<file path="config.mk">
export PLATFORM = ihp-sg13g2
export DESIGN_NAME = motor_sequencer_flat
export DESIGN_NICKNAME = d
export VERILOG_FILES = /design/src/rtl/motor_if.sv /design/src/rtl/motor_sequencer.sv /design/src/flat_wrapper.sv
export SDC_FILE = /design/constraint.sdc
export NUM_CORES = 1
export LEC_CHECK = 0
export ABC_CLOCK_PERIOD_IN_PS = 3770
export BUFFER_PORTS_ARGS = -buffer_cell sg13g2_buf_2
export CORE_UTILIZATION = 65
export DETAILED_ROUTE_END_ITERATION = 10
export GPL_TIMING_DRIVEN = 0
export PLACE_DENSITY = 0.84
export SLEW_MARGIN = 20
export SYNTH_ARGS = -nofsm -noshare
export SYNTH_HDL_FRONTEND = slang
export SYNTH_SLANG_ARGS = --single-unit
</file>
<file path="constraint.sdc">
create_clock -name clk -period 3.77 [get_ports clk]
set_clock_uncertainty 0.1 [all_clocks]
set_input_delay 0.754 -clock clk [delete_from_list [all_inputs] [get_ports clk]]
set_output_delay 0.754 -clock clk [all_outputs]
set_load 0.01 [all_outputs]
</file>
<file path="src/rtl/motor_if.sv">
// Keypad-side and display/motor-side signals of the motor sequencer, bundled as one port.
// The master modport is the keypad/controller side; the sequencer takes the slave modport.
interface motor_if #(
  parameter int unsigned N_MOT = 3,
  parameter int unsigned DEPTH = 4
);
  localparam int unsigned CntW = $clog2(DEPTH + 1);
  localparam int unsigned IdxW = (DEPTH > 1) ? $clog2(DEPTH) : 1;

  logic            key_valid;
  logic [3:0]      key_code;
  logic            enter;
  logic            abort;
  logic            repeat_en;
  logic [N_MOT-1:0] motores;
  logic            busy;
  logic [CntW-1:0] count;
  logic [IdxW-1:0] idx;
  logic            full;
  logic            err;

  modport master (
    output key_valid, key_code, enter, abort, repeat_en,
    input  motores, busy, count, idx, full, err
  );

  modport slave (
    input  key_valid, key_code, enter, abort, repeat_en,
    output motores, busy, count, idx, full, err
  );
endinterface

</file>
<file path="src/rtl/motor_sequencer.sv">
// Buffers decoded key codes and plays them back as timed one-hot motor pulses
// separated by all-off gaps, with repeat, abort and clear handling.
module motor_sequencer #(
  parameter int unsigned N_MOT       = 3,
  parameter int unsigned DEPTH       = 4,
  parameter int unsigned STEP_CYCLES = 50_000_000,
  parameter int unsigned GAP_CYCLES  = 5_000_000
) (
  input logic    clk,
  input logic    reset,
  motor_if.slave bus
);
  localparam int unsigned CntW   = $clog2(DEPTH + 1);
  localparam int unsigned IdxW   = (DEPTH > 1) ? $clog2(DEPTH) : 1;
  localparam int unsigned CodeW  = (N_MOT > 1) ? $clog2(N_MOT) : 1;
  localparam int unsigned TimMax = (STEP_CYCLES > GAP_CYCLES) ? STEP_CYCLES : GAP_CYCLES;
  localparam int unsigned TimW   = $clog2(TimMax + 1);
  localparam logic [TimW-1:0]  StepLast = TimW'(STEP_CYCLES - 1);
  localparam logic [TimW-1:0]  GapLast  = TimW'((GAP_CYCLES > 0) ? GAP_CYCLES - 1 : 0);
  localparam logic [N_MOT-1:0] MotOne   = N_MOT'(1);
  localparam logic [3:0]       KeyClear = 4'hF;

  typedef enum logic [1:0] {StLoad, StOn, StGap} state_e;

  state_e           state_q, state_d;
  logic [TimW-1:0]  timer_q, timer_d;
  logic [IdxW-1:0]  idx_q, idx_d;
  logic [CntW-1:0]  count_q, count_d;
  logic [CodeW-1:0] entry_q [DEPTH];
  logic [CodeW-1:0] entry_d [DEPTH];
  logic [N_MOT-1:0] motores_q, motores_d;
  logic             busy_q, busy_d;
  logic             full_q, full_d;
  logic             err_q, err_d;
  logic             step_done;

  always_comb begin
    state_d   = state_q;
    timer_d   = timer_q;
    idx_d     = idx_q;
    count_d   = count_q;
    entry_d   = entry_q;
    err_d     = 1'b0;
    step_done = 1'b0;

    unique case (state_q)
      StLoad: begin
        if (bus.enter) begin
          // enter beats a simultaneous key; the key is dropped and flagged
          err_d = bus.key_valid || (count_q == '0);
          if (count_q != '0) begin
            idx_d   = '0;
            timer_d = '0;
            state_d = StOn;
          end
        end else if (bus.key_valid) begin
          if (bus.key_code == KeyClear) begin
            count_d = '0;
          end else if (32'(bus.key_code) < N_MOT && !full_q) begin
            entry_d[count_q[IdxW-1:0]] = bus.key_code[CodeW-1:0];
            count_d = count_q + CntW'(1);
          end else begin
            err_d = 1'b1;
          end
        end
      end
      StOn: begin
        if (timer_q == StepLast) begin
          timer_d = '0;
          if (GAP_CYCLES == 0) step_done = 1'b1;
          else                 state_d   = StGap;
        end else begin
          timer_d = timer_q + TimW'(1);
        end
      end
      StGap: begin
        if (timer_q == GapLast) begin
          timer_d   = '0;
          step_done = 1'b1;
        end else begin
          timer_d = timer_q + TimW'(1);
        end
      end
      default: state_d = StLoad;
    endcase

    if (step_done) begin
      if (CntW'(idx_q) + CntW'(1) < count_q) begin
        idx_d   = idx_q + IdxW'(1);
        state_d = StOn;
      end else if (bus.repeat_en) begin
        idx_d   = '0;
        state_d = StOn;
      end else begin
        idx_d   = '0;
        count_d = '0;
        state_d = StLoad;
      end
    end

    if (state_q != StLoad && bus.abort) begin
      state_d = StLoad;
      timer_d = '0;
      idx_d   = '0;
      count_d = '0;
    end
  end

  // Outputs are registered, so they are derived from the next-state values.
  always_comb begin
    motores_d = (state_d == StOn) ? (MotOne << entry_d[idx_d]) : '0;
    busy_d    = (state_d != StLoad);
    full_d    = (count_d == CntW'(DEPTH));
  end

  always_ff @(posedge clk) begin
    if (reset) begin
      state_q   <= StLoad;
      timer_q   <= '0;
      idx_q     <= '0;
      count_q   <= '0;
      entry_q   <= '{default: '0};
      motores_q <= '0;
      busy_q    <= 1'b0;
      full_q    <= 1'b0;
      err_q     <= 1'b0;
    end else begin
      state_q   <= state_d;
      timer_q   <= timer_d;
      idx_q     <= idx_d;
      count_q   <= count_d;
      entry_q   <= entry_d;
      motores_q <= motores_d;
      busy_q    <= busy_d;
      full_q    <= full_d;
      err_q     <= err_d;
    end
  end

  assign bus.motores = motores_q;
  assign bus.busy    = busy_q;
  assign bus.count   = count_q;
  assign bus.idx     = idx_q;
  assign bus.full    = full_q;
  assign bus.err     = err_q;
endmodule

</file>
<file path="src/flat_wrapper.sv">
// flat-port wrapper written by rule: the top's interface ports become plain ports
module motor_sequencer_flat 
#(
  parameter int unsigned N_MOT       = 3,
  parameter int unsigned DEPTH       = 4,
  parameter int unsigned STEP_CYCLES = 50_000_000,
  parameter int unsigned GAP_CYCLES  = 5_000_000
)
  (clk, reset, bus_key_valid, bus_key_code, bus_enter, bus_abort, bus_repeat_en, bus_motores, bus_busy, bus_count, bus_idx, bus_full, bus_err);
  motor_if #(.N_MOT(N_MOT), .DEPTH(DEPTH)) bus_i ();
  input logic clk;
  input logic reset;
  input wire logic [$bits(bus_i.key_valid)-1:0] bus_key_valid;
  input wire logic [$bits(bus_i.key_code)-1:0] bus_key_code;
  input wire logic [$bits(bus_i.enter)-1:0] bus_enter;
  input wire logic [$bits(bus_i.abort)-1:0] bus_abort;
  input wire logic [$bits(bus_i.repeat_en)-1:0] bus_repeat_en;
  output wire logic [$bits(bus_i.motores)-1:0] bus_motores;
  output wire logic [$bits(bus_i.busy)-1:0] bus_busy;
  output wire logic [$bits(bus_i.count)-1:0] bus_count;
  output wire logic [$bits(bus_i.idx)-1:0] bus_idx;
  output wire logic [$bits(bus_i.full)-1:0] bus_full;
  output wire logic [$bits(bus_i.err)-1:0] bus_err;
  assign bus_i.key_valid = bus_key_valid;
  assign bus_i.key_code = bus_key_code;
  assign bus_i.enter = bus_enter;
  assign bus_i.abort = bus_abort;
  assign bus_i.repeat_en = bus_repeat_en;
  assign bus_motores = bus_i.motores;
  assign bus_busy = bus_i.busy;
  assign bus_count = bus_i.count;
  assign bus_idx = bus_i.idx;
  assign bus_full = bus_i.full;
  assign bus_err = bus_i.err;
  motor_sequencer #(.N_MOT(N_MOT), .DEPTH(DEPTH), .STEP_CYCLES(STEP_CYCLES), .GAP_CYCLES(GAP_CYCLES)) u_core (.clk(clk), .reset(reset), .bus(bus_i));
endmodule
</file>
<file path="ihp-sg13g2_excerpts/config.mk">
# Some lines of ihp-sg13g2/config.mk
# The design's config.mk overrides what is set with ?=.
export DONT_USE_CELLS += \
sg13g2_lgcp_1 \
sg13g2_sighold \
sg13g2_slgcp_1 \
sg13g2_dfrbp_2
export MIN_ROUTING_LAYER    ?= Metal2
export MAX_ROUTING_LAYER    ?= Metal5
</file>
<file path="ihp-sg13g2_excerpts/tech.lef">
# Some lines of ihp-sg13g2/lef/sg13g2_tech.lef
LAYER Metal1
  TYPE ROUTING ;
  DIRECTION HORIZONTAL ;
  PITCH 0.42 ;
  WIDTH 0.16 ;
END Metal1
LAYER Metal2
  TYPE ROUTING ;
  DIRECTION VERTICAL ;
  PITCH 0.48 ;
  WIDTH 0.20 ;
END Metal2
LAYER Metal3
  TYPE ROUTING ;
  DIRECTION HORIZONTAL ;
  PITCH 0.42 ;
  WIDTH 0.20 ;
END Metal3
LAYER Metal4
  TYPE ROUTING ;
  DIRECTION VERTICAL ;
  PITCH 0.48 ;
  WIDTH 0.20 ;
END Metal4
LAYER Metal5
  TYPE ROUTING ;
  DIRECTION HORIZONTAL ;
  PITCH 0.42 ;
  WIDTH 0.20 ;
END Metal5
# Some lines of ihp-sg13g2/lef/sg13g2_stdcell.lef
SITE CoreSite
  CLASS CORE ;
  SIZE 0.48 BY 3.78 ;
END CoreSite
</file>
<file path="ihp-sg13g2_excerpts/setRC.tcl">
# Some lines of ihp-sg13g2/setRC.tcl
# kohm/um and pF/um, for estimates until the routed wires are extracted.
set_layer_rc -layer Metal2 -resistance 2.53519E-03 -capacitance 1.69121E-04
set_layer_rc -layer Metal3 -resistance 1.54329E-03 -capacitance 1.82832E-04
set_layer_rc -layer Metal4 -resistance 6.31424E-04 -capacitance 1.66454E-04
set_layer_rc -layer Metal5 -resistance 6.84051E-04 -capacitance 8.57431E-05
set_wire_rc -signal -resistance 2.07259E-03 -capacitance 1.73072E-04
set_wire_rc -clock -resistance 2.48603E-03 -capacitance 1.44812E-04
</file>
<file path="ihp-sg13g2_excerpts/cells.lib">
/* Parts of the Liberty data used for synthesis and timing (excerpt, values as in the source). It
   holds, for a selection of cell families, the type with the most instances after synthesis of run
   1. Some cells of the worst setup path after synthesis of run 1 are included. Some of that path's
   arcs have their delay table, in full. Other cells, attributes and tables are omitted. */
/* ihp-sg13g2/lib/sg13g2_stdcell_typ_1p20V_25C.lib */
library (sg13g2_stdcell_typ_1p20V_25C) {
  delay_model : table_lookup;
  capacitive_load_unit (1,pf);
  leakage_power_unit : "1pW";
  time_unit : "1ns";
  voltage_unit : "1V";
  input_threshold_pct_fall : 50;
  input_threshold_pct_rise : 50;
  nom_temperature : 25;
  nom_voltage : 1.2;
  output_threshold_pct_fall : 50;
  output_threshold_pct_rise : 50;
  slew_lower_threshold_pct_fall : 20;
  slew_lower_threshold_pct_rise : 20;
  slew_upper_threshold_pct_fall : 80;
  slew_upper_threshold_pct_rise : 80;
  operating_conditions (sg13g2_stdcell_typ_1p20V_25C) {
    process : 1;
    temperature : 25;
    voltage : 1.2;
  }
  lu_table_template (TIMING_DELAY_7x7ds1) {
    variable_1 : input_net_transition;
    variable_2 : total_output_net_capacitance;
  }
  cell (sg13g2_a21oi_1) {
    area : 9.072;
    cell_leakage_power : 114.477;
    pin (Y) {
      direction : "output";
      function : "!((A1*A2)+B1)";
    }
    pin (A1) {
      direction : "input";
      capacitance : 0.00301392;
    }
    pin (A2) {
      direction : "input";
      capacitance : 0.00304949;
    }
    pin (B1) {
      direction : "input";
      capacitance : 0.00287829;
    }
  }
  cell (sg13g2_dfrbpq_1) {
    area : 48.9888;
    cell_leakage_power : 510.516;
    pin (Q) {
      direction : "output";
      function : "IQ";
    }
    pin (CLK) {
      direction : "input";
      capacitance : 0.00276968;
    }
    pin (D) {
      direction : "input";
      capacitance : 0.00141962;
    }
    pin (RESET_B) {
      direction : "input";
      capacitance : 0.00508666;
    }
    ff (IQ,IQN) {
      clear : "RESET_B'";
      clocked_on : "CLK";
      next_state : "D";
    }
  }
  cell (sg13g2_mux2_1) {
    area : 18.144;
    pin (X) {
      direction : "output";
      function : "(!S*A0)+(S*A1)";
      timing () {
        related_pin : "A1";
        timing_sense : positive_unate;
        timing_type : combinational;
        cell_fall (TIMING_DELAY_7x7ds1) {
          index_1 ("0.0186, 0.0966, 0.174, 0.3294, 0.6408, 1.263, 2.5074");
          index_2 ("0.001, 0.0234, 0.039, 0.0648, 0.108, 0.18, 0.3");
          values ( \
            "0.0969935, 0.171768, 0.209285, 0.267736, 0.364094, 0.52397, 0.790293", \
            "0.128675, 0.204437, 0.242149, 0.300674, 0.397011, 0.557194, 0.823168", \
            "0.152699, 0.230586, 0.268573, 0.327502, 0.423945, 0.58401, 0.850178", \
            "0.188545, 0.271794, 0.310339, 0.370033, 0.467021, 0.627078, 0.893433", \
            "0.239042, 0.332715, 0.372456, 0.432614, 0.529993, 0.690466, 0.957403", \
            "0.306832, 0.41617, 0.459313, 0.521213, 0.618894, 0.779639, 1.04617", \
            "0.400154, 0.532625, 0.581955, 0.649399, 0.748703, 0.910653, 1.17651" \
          );
        }
      }
    }
    pin (A0) {
      direction : "input";
      capacitance : 0.00278055;
    }
    pin (A1) {
      direction : "input";
      capacitance : 0.00288461;
    }
    pin (S) {
      direction : "input";
      capacitance : 0.00505031;
    }
  }
  cell (sg13g2_nand2_1) {
    area : 7.2576;
    cell_leakage_power : 81.2456;
    pin (Y) {
      direction : "output";
      function : "!(A*B)";
    }
    pin (A) {
      direction : "input";
      capacitance : 0.00288593;
    }
    pin (B) {
      direction : "input";
      capacitance : 0.00297812;
    }
  }
  cell (sg13g2_nand4_1) {
    area : 10.8864;
    pin (Y) {
      direction : "output";
      function : "!(A*B*C*D)";
      timing () {
        related_pin : "D";
        timing_sense : negative_unate;
        timing_type : combinational;
        cell_fall (TIMING_DELAY_7x7ds1) {
          index_1 ("0.0186, 0.0966, 0.174, 0.3294, 0.6408, 1.263, 2.5074");
          index_2 ("0.001, 0.0234, 0.039, 0.0648, 0.108, 0.18, 0.3");
          values ( \
            "0.0829563, 0.26089, 0.383439, 0.585524, 0.924268, 1.4886, 2.429", \
            "0.108794, 0.289985, 0.412895, 0.615797, 0.954387, 1.51909, 2.45905", \
            "0.1265, 0.313436, 0.436884, 0.639755, 0.978807, 1.54337, 2.48389", \
            "0.15249, 0.354015, 0.480567, 0.684932, 1.02435, 1.58912, 2.53059", \
            "0.187634, 0.422377, 0.557601, 0.77073, 1.11463, 1.68012, 2.62139", \
            "0.228723, 0.531543, 0.685669, 0.918641, 1.28188, 1.86062, 2.80524", \
            "0.284925, 0.693449, 0.885356, 1.15815, 1.56272, 2.18255, 3.1595" \
          );
        }
      }
    }
    pin (A) {
      direction : "input";
      capacitance : 0.00287103;
    }
    pin (B) {
      direction : "input";
      capacitance : 0.00301034;
    }
    pin (C) {
      direction : "input";
      capacitance : 0.00302907;
    }
    pin (D) {
      direction : "input";
      capacitance : 0.00299934;
    }
  }
  cell (sg13g2_nor2_1) {
    area : 7.2576;
    cell_leakage_power : 82.9235;
    pin (Y) {
      direction : "output";
      function : "!(A+B)";
    }
    pin (A) {
      direction : "input";
      capacitance : 0.00304068;
    }
    pin (B) {
      direction : "input";
      capacitance : 0.00291906;
    }
  }
  cell (sg13g2_nor3_1) {
    area : 9.072;
    pin (Y) {
      direction : "output";
      function : "!(A+B+C)";
      timing () {
        related_pin : "C";
        timing_sense : negative_unate;
        timing_type : combinational;
        cell_rise (TIMING_DELAY_7x7ds1) {
          index_1 ("0.0186, 0.0966, 0.174, 0.3294, 0.6408, 1.263, 2.5074");
          index_2 ("0.001, 0.0234, 0.039, 0.0648, 0.108, 0.18, 0.3");
          values ( \
            "0.05497, 0.255903, 0.392517, 0.618077, 0.995398, 1.62475, 2.67217", \
            "0.079928, 0.28532, 0.42247, 0.648649, 1.02742, 1.6559, 2.70405", \
            "0.0963977, 0.315647, 0.452484, 0.678887, 1.0568, 1.68655, 2.73439", \
            "0.11943, 0.375461, 0.516709, 0.74326, 1.12112, 1.75048, 2.79877", \
            "0.152682, 0.473243, 0.633798, 0.873176, 1.25466, 1.88333, 2.93113", \
            "0.200094, 0.611651, 0.809913, 1.09075, 1.50509, 2.14683, 3.19143", \
            "0.268871, 0.802406, 1.05985, 1.41127, 1.91209, 2.6306, 3.7215" \
          );
        }
      }
    }
    pin (A) {
      direction : "input";
      capacitance : 0.00301098;
    }
    pin (B) {
      direction : "input";
      capacitance : 0.00302226;
    }
    pin (C) {
      direction : "input";
      capacitance : 0.00289876;
    }
  }
  cell (sg13g2_o21ai_1) {
    area : 9.072;
    cell_leakage_power : 126.64;
    pin (Y) {
      direction : "output";
      function : "!((A1+A2)*B1)";
    }
    pin (A1) {
      direction : "input";
      capacitance : 0.00337155;
    }
    pin (A2) {
      direction : "input";
      capacitance : 0.0033406;
    }
    pin (B1) {
      direction : "input";
      capacitance : 0.00320963;
    }
  }
}
</file>
[Word-level counts from Yosys, hierarchy flattened]
Index checks and enable logic that the tools add are counted.
Cells by class
  add/subtract/negate cells: 4
  order comparisons: 5
  equality and inequality tests: 9
  shift-type cells: 1
  multiplexer cells: 45
  bitwise operators: 4
  reductions and logical operators: 15
Operators with widths (count)
  26-bit two-way mux: 4
  26-bit one-hot mux with 3 select lines: 1
  8-bit two-way mux: 5
  2-bit two-way mux: 15
  3-bit two-way mux: 9
  26-bit by 1-bit adder with 26-bit output, second input constant: 1
  26-bit by 23-bit == test with 1-bit output, second input constant: 1
  26-bit == test, second input constant: 1
  8-bit bitwise mux: 1
  1-bit two-way mux: 7
  3-bit >= comparator, second input constant: 2
  2-bit inverter with 3-bit output: 2
  2-bit one-hot mux with 3 select lines: 1
  3-bit nonzero test: 2
  2-bit OR reduction: 3
  2-bit binary-select mux with 2-bit select: 1
  2-bit demux with 2-bit select: 1
  2-bit by 1-bit == test with 1-bit output, second input constant: 2
  4-bit == test, second input constant: 1
  4-bit by 2-bit < comparator with 1-bit output, second input constant: 1
  2-bit nonzero test: 2
  2-bit by 1-bit adder with 3-bit output, second input constant: 1
  3-bit by 1-bit adder with 3-bit output, second input constant: 1
  3-bit == test, second input constant: 1
  14 further kinds: 17
Word-level totals
  register bits: 47
  input bits: 10
  output and inout port bits: 11
  logic and storage cells: 95

[Logic depth before layout (Yosys ltp)]
Gate-level depths: netlist of run 1.
  depth in word-level cells: 15
  gate-level depth with buffers: 10
  mapped depth without buffers: 8

[Worst setup path after synthesis of run 1]
Ideal clock, no wire load.
  path kind: input-to-reg
  start point: input port bus_key_code[3]
  end point: register u_core.motores_q[0], in the netlist u_core.bus.motores[0]
  library setup time: 0.121 ns
  data arrival time: 1.917 ns
  data required time: 3.549 ns
  slack: 1.632 ns
  stages: 8
  buffers on the path: 0
  path through: nor3_1 nand4_1 nor3_1 mux2_1 mux2_1 nor2b_1 a21oi_1 and4_1
Between the ends
  word-level cells in the longest chain between the ends: 11
  elaborated cells between the ends (all ways): 12
  those cells by class: order compare (1); eq/ne (1); shift (1); mux (8); reduce/logical (1)
RTL lines
  start, declared: RTL line flat_wrapper.sv:14  | input wire logic [$bits(bus_i.key_code)-1:0] bus_key_code;
  4-bit by 2-bit < comparator with 1-bit output: RTL line motor_sequencer.sv:59  | end else if (32'(bus.key_code) < N_MOT && !full_q) begin
  1-bit logical AND: RTL line motor_sequencer.sv:59
  8-bit two-way mux: RTL line motor_sequencer.sv:59
  8-bit two-way mux (*): RTL line motor_sequencer.sv:57  | if (bus.key_code == KeyClear) begin
  8-bit two-way mux (*): RTL line motor_sequencer.sv:56  | end else if (bus.key_valid) begin
  8-bit two-way mux (*): RTL line motor_sequencer.sv:48  | if (bus.enter) begin
  8-bit two-way mux (*): RTL line motor_sequencer.sv:46  | unique case (state_q)
  2-bit binary-select mux with 2-bit select (*): RTL line motor_sequencer.sv:111  | motores_d = (state_d == StOn) ? (MotOne << entry_d[idx_d]) : '0;
  2-bit two-way mux (implied by the code) (*) (2 in series): RTL line motor_sequencer.sv:111
  1-bit by 2-bit << shifter with 3-bit output (*): RTL line motor_sequencer.sv:111
  end signal, assigned: RTL line motor_sequencer.sv:133  | motores_q <= motores_d;
  end, declared: RTL line motor_sequencer.sv:31  | logic [N_MOT-1:0] motores_q, motores_d;
Every way passes the cells marked *; elsewhere a longest branch is shown, timed or not. The select of a mux whose other input is x is not followed.
A chain may end at the register's enable or synchronous reset.

[Worst setup path in the final report of run 1]
Same ends and word-level chain as after synthesis.

[Cells and area after synthesis of run 1, for the excerpt's cell types]
Instances and area
  dfrbpq_1: count 47, area 2302.5 sq um
  nor2_1: count 41, area 297.6 sq um
  a21oi_1: count 30, area 272.2 sq um
  nand2_1: count 27, area 196.0 sq um
  nor3_1: count 14, area 127.0 sq um
  o21ai_1: count 14, area 127.0 sq um
  nand4_1: count 13, area 141.5 sq um
  mux2_1: count 9, area 163.3 sq um
  types not in the excerpt (26): count 131, area 1420.6 sq um
  all cells: count 326, area 5047.5 sq um

[Worst setup path after synthesis of run 1, arc by arc]
Ideal clock, no wire load.
Launch
  path kind: input-to-reg
  input arrival: 0.7540 ns
Arcs
  nor3_1: pins A -> Y, transitions fall -> rise, slew at the input 0.0000 ns, load 0.0088 pF, arc delay 0.1395 ns
  nand4_1: pins D -> Y, transitions rise -> fall, slew at the input 0.1489 ns, load 0.0085 pF, arc delay 0.1829 ns
  nor3_1: pins C -> Y, transitions fall -> rise, slew at the input 0.1435 ns, load 0.0132 pF, arc delay 0.2064 ns
  mux2_1: pins S -> X, transitions rise -> fall, slew at the input 0.2120 ns, load 0.0051 pF, arc delay 0.2127 ns
  mux2_1: pins A1 -> X, transitions fall -> fall, slew at the input 0.0409 ns, load 0.0044 pF, arc delay 0.1176 ns
  nor2b_1: pins B_N -> Y, transitions fall -> fall, slew at the input 0.0397 ns, load 0.0028 pF, arc delay 0.0724 ns
  a21oi_1: pins B1 -> Y, transitions fall -> rise, slew at the input 0.0266 ns, load 0.0056 pF, arc delay 0.0743 ns
  and4_1: pins C -> X, transitions rise -> rise, slew at the input 0.0745 ns, load 0.0014 pF, arc delay 0.1575 ns
End of the path
  data arrival time: 1.9173 ns
  data required time: 3.5488 ns
  slack: 1.6315 ns

==> impl_metrics.json, run 1 <==
{
  "metal2_length_um": 4670,
  "final.setup.tns_ps": 0,
  "cts_tree": "done",
  "die_h_um": 123,
  "r2r_setup_slack_ps": 1710,
  "slew_headroom_pct": 83.0,
  "grt_max_degree": 9,
  "preCtsSetupSlack_ps": 1340,
  "fin_crit_ps": 2240,
  "port_buffers": 20,
  "cts_max_path_buffers": 2,
  "crit_path_end_kind": "flip-flop",
  "path_max_fanout": 3,
  "synth_sequential_area_ratio_pct": 45.6,
  "first_global_vias": 2539,
  "ys_types": 34,
  "leakage_nw": 122,
  "start_util_pct": 69.1,
  "final_area_um2": 5760,
  "ys_top_cells_by_area": "dfrbpq_1, nor2_1, a21oi_1, nand2_1, nand2b_1",
  "worst-path-buf-inv": 1,
  "clock_latency_ps": 230,
  "ys_warn_count": 1,
  "power.density_nw_per_um2": 158,
  "remaining_drc_errors": 0,
  "core_area_um2": 7300,
  "drv_slew": 0,
  "layout_common_cells": "dfrbpq_1, tiehi, nor2_1, a21oi_1, nand2_1",
  "crit_type": "in -> reg",
  "layout_setup_ws_ps": 1530,
  "min_path_type": "reg -> reg",
  "syn_inst": 326,
  "dr.pass1.iters": 4,
  "cts_root_buf": "buf_4",
  "rsz0062_at_grt": "no",
  "area_delta_synth_final_pct": 14.1,
  "htree_levels": 3,
  "critPathRequiredTime_ps": 3770,
  "path_cells": "buf_2, nor3_1, nand4_1, nor3_1, mux2_1, mux2_1, nor2b_1, a21oi_1, and4_1",
  "power_w": 0.000907,
  "antenna_cells": 0,
  "startpoint_type": "input pin",
  "cts_setup_buffers": 0,
  "place_congestion": 0.487,
  "via_per_inst": 5.96,
  "grt_pass1_wl_um": 14700,
  "place_area_um2": 5620,
  "die_area_um2": 15200,
  "arrival_ps": 2240,
  "detail-route-antenna-nets": 0,
  "drive_gt1_share_pct": 10.2,
  "setup_viol_count_final": 0,
  "cp_top_family": "simple AND/OR/NAND/NOR gates",
  "syn_area_um2": 5050,
  "synth_top_area_share_pct": 45.6,
  "synth_top_area_cell": "dfrbpq_1",
  "totalWireLength_um": 9050,
  "metal4_length_um": 175,
  "synth-seq-cells": 47,
  "clock-sinks": 47,
  "via_count": 2444,
  "fillerInstances": 318,
  "metal3_wirelength_um": 4190,
  "cp_slowest_cell": "nor3_1",
  "num_rows": 22,
  "maxCapViolCount": 0,
  "taps": 0,
  "ctsHoldBuffers": 0,
  "cts_resized": 0,
  "ios": 21,
  "clock.fmax_ghz": 0.446,
  "hold_violations": 0,
  "grt_antenna_before_repair": 0,
  "drv_fanout": 0,
  "syn_area_per_cell_um2": 15.5,
  "die_w_um": 123,
  "period_share_pct": 59.4,
  "ir_drop_v": 0.00128,
  "gr-total-overflow": 0,
  "path_clk_slew_ps": 50,
  "slowest_delay_ps": 280,
  "cts_inserted_buffers": 9,
  "tightest_slew_ps": 426,
  "drt_iter0_markers": 131,
  "status": "finished clean",
  "dpl.hpwl_um": 7210,
  "final_nets": 421,
  "wl_per_cell_um": 22.1,
  "grt_util_all_layers_pct": 8.34
}
==> where the power goes <==
part	total [W]	internal (W)	switching (W)
clock network	0.000194	0.0000886	0.000106
registers	0.000676	0.000675	0.000000949
logic	0.0000367	0.0000114	0.0000253
total	0.000907	0.000775	0.000132
==> logic make-up (layout without fill, tap and decap cells) <==
family,count (synthesis),after routing,share of synthesized area [%]
muxes,11,11,4.03
buffers and inverters,17,55,2.41
AOI/OAI and AO/OA,51,51,9.60
and+or+nand+nor,185,185,34.2
other,1,47,0.144
DFF,47,47,45.6
xor gates and xnor gates,14,14,4.03
==> metal layers <==
layer / share of wire, % / global-route usage [%] / vias to the layer above
Metal3: 46 / 13.9 / 51
Metal1: - / - / 1296
Metal5: 0.15 / 0 / -
Metal4: 1.9 / 0 / 6
Metal2: 52 / 20.2 / 1091
==> cell usage after synthesis, drive strengths merged <==
| cell | instances |
|---|---|
| and4 | 3 |
| xor2 | 9 |
| a21oi | 31 |
| or2 | 7 |
| a21o | 3 |
| nand3b | 4 |
| nor4 | 8 |
| nand4 | 13 |
| and3 | 3 |
| dfrbpq | 47 |
| nor3 | 15 |
| mux2 | 11 |
| buf | 6 |
| a22oi | 3 |
| tiehi | 1 |
| xnor2 | 5 |
| or3 | 4 |
| o21ai | 14 |
| nand3 | 16 |
| nand2b | 19 |
| inv | 11 |
| nand2 | 27 |
| or4 | 2 |
| nor2b | 14 |
| and2 | 8 |
| nor2 | 42 |
==> flip-flops by register name (all words and copies together), names as in the netlist <==
| name | flops |
|---|---|
| u_core.bus.full | 1 |
| u_core.state_q | 2 |
| u_core.bus.err | 1 |
| u_core.bus.idx | 2 |
| u_core.bus.count | 3 |
| u_core.bus.motores | 3 |
| u_core.timer_q | 26 |
| u_core.entry_q | 8 |
| u_core.bus.busy | 1 |
==> tightest hold or removal path, stage by stage (launching register included) <==
cell and delay (ps):
dfrbpq_1 190, nand2b_1 40, a21oi_1 60
==> layout make-up <==
type | count | area (µm²) | area share (%)
inverter | 11 | 59.9 | 1.04
multi-input combinational | 261 | 2620 | 45.4
timing repair buffer | 28 | 240 | 4.16
buffer | 6 | 61.7 | 1.07
sequential | 47 | 2300 | 40.0
clock buffer | 9 | 131 | 2.27
tie | 47 | 341 | 5.92
clock inverter | 1 | 5.44 | 0.0945
==> worst paths after layout <==
| kind | startpoint | end | cells after the start |
|---|---|---|---|
| max | bus_key_code[3] | u_core.bus.motores[0] | 9 |
| min | u_core.entry_q[3] | u_core.entry_q[3] | 2 |
| min reg2reg | u_core.entry_q[3] | u_core.entry_q[3] | 2 |
| max reg2reg | u_core.bus.count[1] | u_core.timer_q[20] | 11 |
==> metrics by stage <==
| stage | hold slack [ps] | util (%) | std cells |
|---|---|---|---|
| CTS | 215 | 78.8 | 410 |
| global placement | 195 | 76.2 | 392 |
| floorplan | 183 | - | 372 |
| global route | 238 | 78.8 | 410 |
| finish | 216 | 78.8 | 410 |
| detailed placement | 199 | 76.9 | 400 |
(Power assumes the default switching activity.)
==> inputs of run 2 (changes only) <==
Settings changed: ABC_CLOCK_PERIOD_IN_PS 3770 to 2210, CORE_UTILIZATION 65 to 60, PLACE_DENSITY 0.84 to 0.79.
Clock period 3.77 ns to 2.21 ns, I/O delays scaled along.
==> run 2 against run 1 <==
  * Clock-buffer cell count is the same
  * Non-clock buffer count increased by 3
  * Total power is 71% higher
  * Worst setup slack got worse by 1300 ps
  * Global-route usage fell by 0.26 points
  * Sequential share of layout area shrank 0.26 points
  * Die area is 5.9% higher
  * Combinational power grew 74%
==> impl_metrics.json, run 2 (synthesized netlist as in run 1, its figures left out) <==
{
  "status": "finished clean",
  "totalWireLength_um": 8900,
  "dpl.hpwl_um": 7030,
  "grt_pass1_wl_um": 14800,
  "ios": 21,
  "seq_area_um2": 2300,
  "clock-sinks": 47,
  "crit_path_end_kind": "flip-flop",
  "cp_slowest_cell": "mux2_1",
  "die_area_um2": 16100,
  "num_rows": 23,
  "critPathRequiredTime_ps": 2210,
  "startpoint_type": "flip-flop",
  "fillerInstances": 381,
  "start_util_pct": 63.7,
  "metal4_length_um": 124,
  "path_max_fanout": 8,
  "ir_drop_v": 0.00262,
  "worst-path-buf-inv": 4,
  "detail-route-antenna-nets": 0,
  "leakage_nw": 156,
  "grt_util_all_layers_pct": 8.08,
  "power_w": 0.00155,
  "top_register": "u_core.timer_q",
  "multi_input_area_um2": 2620,
  "first_global_vias": 2535,
  "critPathLaunch": "u_core.bus.count[1]",
  "final_nets": 424,
  "maxCapViolCount": 0,
  "drv_slew": 0,
  "drv_fanout": 0,
  "path_clk_slew_ps": 50,
  "crit_type": "reg -> reg",
  "die_h_um": 127,
  "cts_root_buf": "buf_4",
  "tightest_slew_ps": 340,
  "port_buffers": 20,
  "clock.fmax_ghz": 0.498,
  "place_congestion": 0.482,
  "remaining_drc_errors": 0,
  "dr.pass1.iters": 4,
  "drt_iter0_markers": 87,
  "wl_per_cell_um": 21.6,
  "period_share_pct": 90.9,
  "top_layer": "Metal4",
  "antenna_cells": 0,
  "top_regs": "u_core.timer_q (26), u_core.entry_q (8)",
  "cts_max_path_buffers": 2,
  "cts_inserted_buffers": 9,
  "metal3_wirelength_um": 4250,
  "fin_crit_ps": 2010,
  "largest_register_ff_count": 26,
  "gr-total-overflow": 0,
  "slew_headroom_pct": 86.5,
  "cts_tree": "done",
  "rr_worst_depth": 12,
  "taps": 0,
  "slowest_delay_ps": 200,
  "die_w_um": 127,
  "clock_latency_ps": 230,
  "rsz0062_at_grt": "no",
  "power.density_nw_per_um2": 267,
  "drive_gt1_share_pct": 10.9,
  "timing.rr.end": "u_core.bus.motores[0]",
  "grt_antenna_before_repair": 0,
  "crit_end": "u_core.bus.motores[0]",
  "layout_common_cells": "dfrbpq_1, tiehi, nor2_1, a21oi_1, nand2_1",
  "final.setup.tns_ps": 0,
  "setup_viol_count_final": 0,
  "area_delta_synth_final_pct": 14.8,
  "r2r_setup_slack_ps": 200,
  "ctsHoldBuffers": 0,
  "core_area_um2": 7930,
  "path_cells": "buf_2, buf_1, or3_1, nand3_1, buf_1, buf_2, and3_1, mux2_1, mux2_1, nor2b_1, a21oi_1, and4_1",
  "cp_top_family": "simple AND/OR/NAND/NOR gates",
  "via_count": 2433,
  "min_path_type": "reg -> reg",
  "htree_levels": 3,
  "arrival_ps": 2010,
  "grt_max_degree": 9,
  "hold_violations": 0,
  "metal2_length_um": 4530,
  "r2r-start": "u_core.bus.count[1]",
  "crit_cells": 12,
  "via_per_inst": 5.89
}
[run 2: cell types whose count changed in the layout (fill, tap and decap cells not counted), sizes merged]
cell / delta
buf: +3
[run 2: area by class of cell]
| type | instances | share of cell area, % |
|---|---|---|
| multi-input cells | 261 | 45.1 |
| plain buffers | 6 | 1.06 |
| clock buffers | 9 | 2.25 |
| inverters | 11 | 1.03 |
| clock inverters | 1 | 0.0939 |
| repair buffers | 31 | 4.79 |
| tie cells | 47 | 5.89 |
| flip-flops and latches | 47 | 39.7 |
[run 2: worst reg2reg max path, stage delays in order, from the launching register on]
cell	delay, ps
dfrbpq_1	180
buf_2	80
buf_1	140
or3_1	190
nand3_1	50
buf_1	120
buf_2	170
and3_1	150
mux2_1	170
mux2_1	200
nor2b_1	80
a21oi_1	100
and4_1	170
[run 2: per-layer routing]
| metal | global-route usage, % | up-vias |
|---|---|---|
| Metal3 | 13.9 | 44 |
| Metal5 | 0 | - |
| Metal2 | 18.9 | 1094 |
| Metal1 | - | 1295 |
| Metal4 | 0 | 0 |
[run 2: how the worst min path moves through the flow]
| stage | to | startpoint | cells past startpoint | slack [ps] |
|---|---|---|---|---|
| 2_1_floorplan | u_core.entry_q[2] | u_core.entry_q[2] | 2 | 180 |
| 3_3_place_gp | u_core.entry_q[2] | u_core.entry_q[2] | 2 | 200 |
| 3_5_place_dp | u_core.entry_q[3] | u_core.entry_q[3] | 2 | 200 |
| 4_1_cts | u_core.entry_q[3] | u_core.entry_q[3] | 2 | 220 |
| 5_1_grt | u_core.entry_q[2] | u_core.entry_q[2] | 2 | 240 |
| 6_report | u_core.entry_q[3] | u_core.entry_q[3] | 2 | 210 |
[run 2: metrics by stage]
| stage | std cells | utilization (%) | area [µm²] | worst slack [ps] | hold WS, ps |
|---|---|---|---|---|---|
| after global placement | 392 | 70.2 | 5560 | 109 | 199 |
| after global routing | 413 | 73.1 | 5800 | 28.8 | 236 |
| after floorplan | 372 | - | 5380 | 384 | 183 |
| after detailed placement | 400 | 70.9 | 5620 | 68.9 | 203 |
| after CTS | 410 | 72.6 | 5760 | 100 | 216 |
| final | 413 | 73.1 | 5800 | 200 | 210 |
[run 2: report_power, final]
part / internal, W / total (W) / switching (W)
Combinational: 0.0000208 / 0.0000637 / 0.0000429
Sequential: 0.00115 / 0.00115 / 0.00000166
Clock: 0.000151 / 0.000330 / 0.000179
Total: 0.00132 / 0.00155 / 0.000223
[run 2: repair_timing]
action / CTS / global route
endpoints found under the setup margin: 0 / 11
hold endpoints to repair: 0 / 0
gates resized for setup: 0 / 1
setup buffers: 0 / 3
==> inputs of run 3 (changes only) <==
Settings changed: CORE_ASPECT_RATIO set to 1.25.
==> run 3 against run 2 <==
  * Non-clock buffer count down 2
  * Sequential power about the same
  * Clock-buffer cell count stayed put
  * Critical path depth is the same
==> impl_metrics.json, run 3 (synthesized netlist as in run 1, its figures left out) <==
{
  "r2r_setup_slack_ps": 200,
  "min_path_type": "reg -> reg",
  "top_register": "u_core.timer_q",
  "die_h_um": 138,
  "detail-route-antenna-nets": 0,
  "final_nets": 422,
  "power_w": 0.00155,
  "core_area_um2": 8020,
  "grt_pass1_wl_um": 15300,
  "drv_slew": 0,
  "grt_max_degree": 9,
  "path_max_fanout": 8,
  "layout_setup_ws_ps": 204,
  "via_count": 2471,
  "maxCapViolCount": 0,
  "final.setup.tns_ps": 0,
  "totalWireLength_um": 9380,
  "place_area_um2": 5620,
  "slew_headroom_pct": 87.0,
  "drive_gt1_share_pct": 10.7,
  "clock-sinks": 47,
  "clock.fmax_ghz": 0.498,
  "port_buffers": 20,
  "num_rows": 26,
  "worst-path-buf-inv": 4,
  "slowest_delay_ps": 210,
  "rsz0062_at_grt": "no",
  "die_w_um": 117,
  "drt_iter0_markers": 229,
  "post-route-util_pct": 72.1,
  "setup_viol_count_final": 0,
  "layout_common_cells": "dfrbpq_1, tiehi, nor2_1, a21oi_1, nand2_1",
  "period_share_pct": 90.8,
  "timing.rr.end": "u_core.bus.motores[0]",
  "antenna_cells": 0,
  "ctsHoldBuffers": 0,
  "largest_register_ff_count": 26,
  "top_regs": "u_core.timer_q (26), u_core.entry_q (8)",
  "gr-total-overflow": 0,
  "drv_fanout": 0,
  "crit_path_end_kind": "flip-flop",
  "tightest_slew_ps": 327,
  "ir_drop_v": 0.00175,
  "path_cells": "buf_2, buf_1, or3_1, nand3_1, buf_1, buf_2, and3_1, mux2_1, mux2_1, nor2b_1, a21oi_1, and4_1",
  "cts_inserted_buffers": 9,
  "holdPathStages": 2,
  "status": "finished clean",
  "place_congestion": 0.436,
  "cts_max_path_buffers": 2,
  "hold_violations": 0,
  "start_util_pct": 62.9,
  "htree_levels": 3,
  "cp_top_family": "simple AND/OR/NAND/NOR gates",
  "rr_worst_depth": 12,
  "path_clk_slew_ps": 40,
  "remaining_drc_errors": 0,
  "via_per_inst": 6.01,
  "first_global_vias": 2433,
  "cp_slowest_cell": "mux2_1",
  "arrival_ps": 2020,
  "fin_crit_ps": 2010,
  "hold_end": "u_core.entry_q[3]",
  "die_area_um2": 16100,
  "hold_start": "u_core.entry_q[3]",
  "critPathRequiredTime_ps": 2220,
  "power.density_nw_per_um2": 268,
  "preCtsSetupSlack_ps": 79.2,
  "wl_per_cell_um": 22.8,
  "cts_root_buf": "buf_4",
  "taps": 0,
  "ios": 21,
  "grt_antenna_before_repair": 0,
  "r2r-start": "u_core.bus.count[1]",
  "clock_latency_ps": 240,
  "area_delta_synth_final_pct": 14.6,
  "dpl.hpwl_um": 7500,
  "cts_tree": "done",
  "leakage_nw": 154,
  "crit_type": "reg -> reg",
  "grt_util_all_layers_pct": 8.52,
  "critPathLaunch": "u_core.bus.count[1]",
  "startpoint_type": "flip-flop",
  "final_area_um2": 5780,
  "dr.pass1.iters": 4
}
[run 3: cell types whose count changed in the layout (fill, tap and decap cells not counted), sizes merged]
cell,previous run,this run
buf,46,44
[run 3: how the worst max path moves through the flow]
| stage | end | slack, ps | cells after the start |
|---|---|---|---|
| final | u_core.bus.motores[0] | 200 | 12 |
| after global routing | u_core.bus.motores[0] | 50 | 12 |
| after CTS | u_core.timer_q[17] | 70 | 11 |
| after detailed placement | u_core.timer_q[17] | 80 | 11 |
| after global placement | u_core.bus.motores[0] | 100 | 9 |
| after floorplan | u_core.bus.motores[0] | 380 | 8 |
[run 3: metrics by stage]
step	hold WS, ps	cells
detailed placement	201	400
CTS	213	410
finish	210	411
global route	232	411
global placement	200	392
floorplan	183	372
[run 3: repair_timing]
action / CTS / global route
setup buffers: 0 / 1
setup endpoints to repair: 0 / 8
gates resized for setup: 0 / 1
[run 3: cell type report]
class / instances / area (µm²)
multi-input combinational: 261 / 2620
tie: 47 / 341
sequential: 47 / 2300
clock inverter: 1 / 5.44
clock buffer: 9 / 131
timing repair buffer: 29 / 265
buffer: 6 / 61.7
inverter: 11 / 59.9
fill: 419 / 2240
[run 3: layer usage]
metal	global-route usage, %	up-vias	wire [µm]
Metal5	0	-	5
Metal1	-	1297	-
Metal2	25.4	1078	5430
Metal4	0.495	2	650
Metal3	10.3	94	3290
[run 3: where the power goes]
part           internal [W]  switching, W  total [W]
sequential          0.00115    0.00000156    0.00115
clock              0.000151      0.000181   0.000332
combinational     0.0000220     0.0000438  0.0000658
total               0.00133      0.000226    0.00155
[run 3: tightest hold or removal path, stage by stage, from the launching register on]
cell and delay [ps]:
dfrbpq_1 180, nand2b_1 40, a21oi_1 60
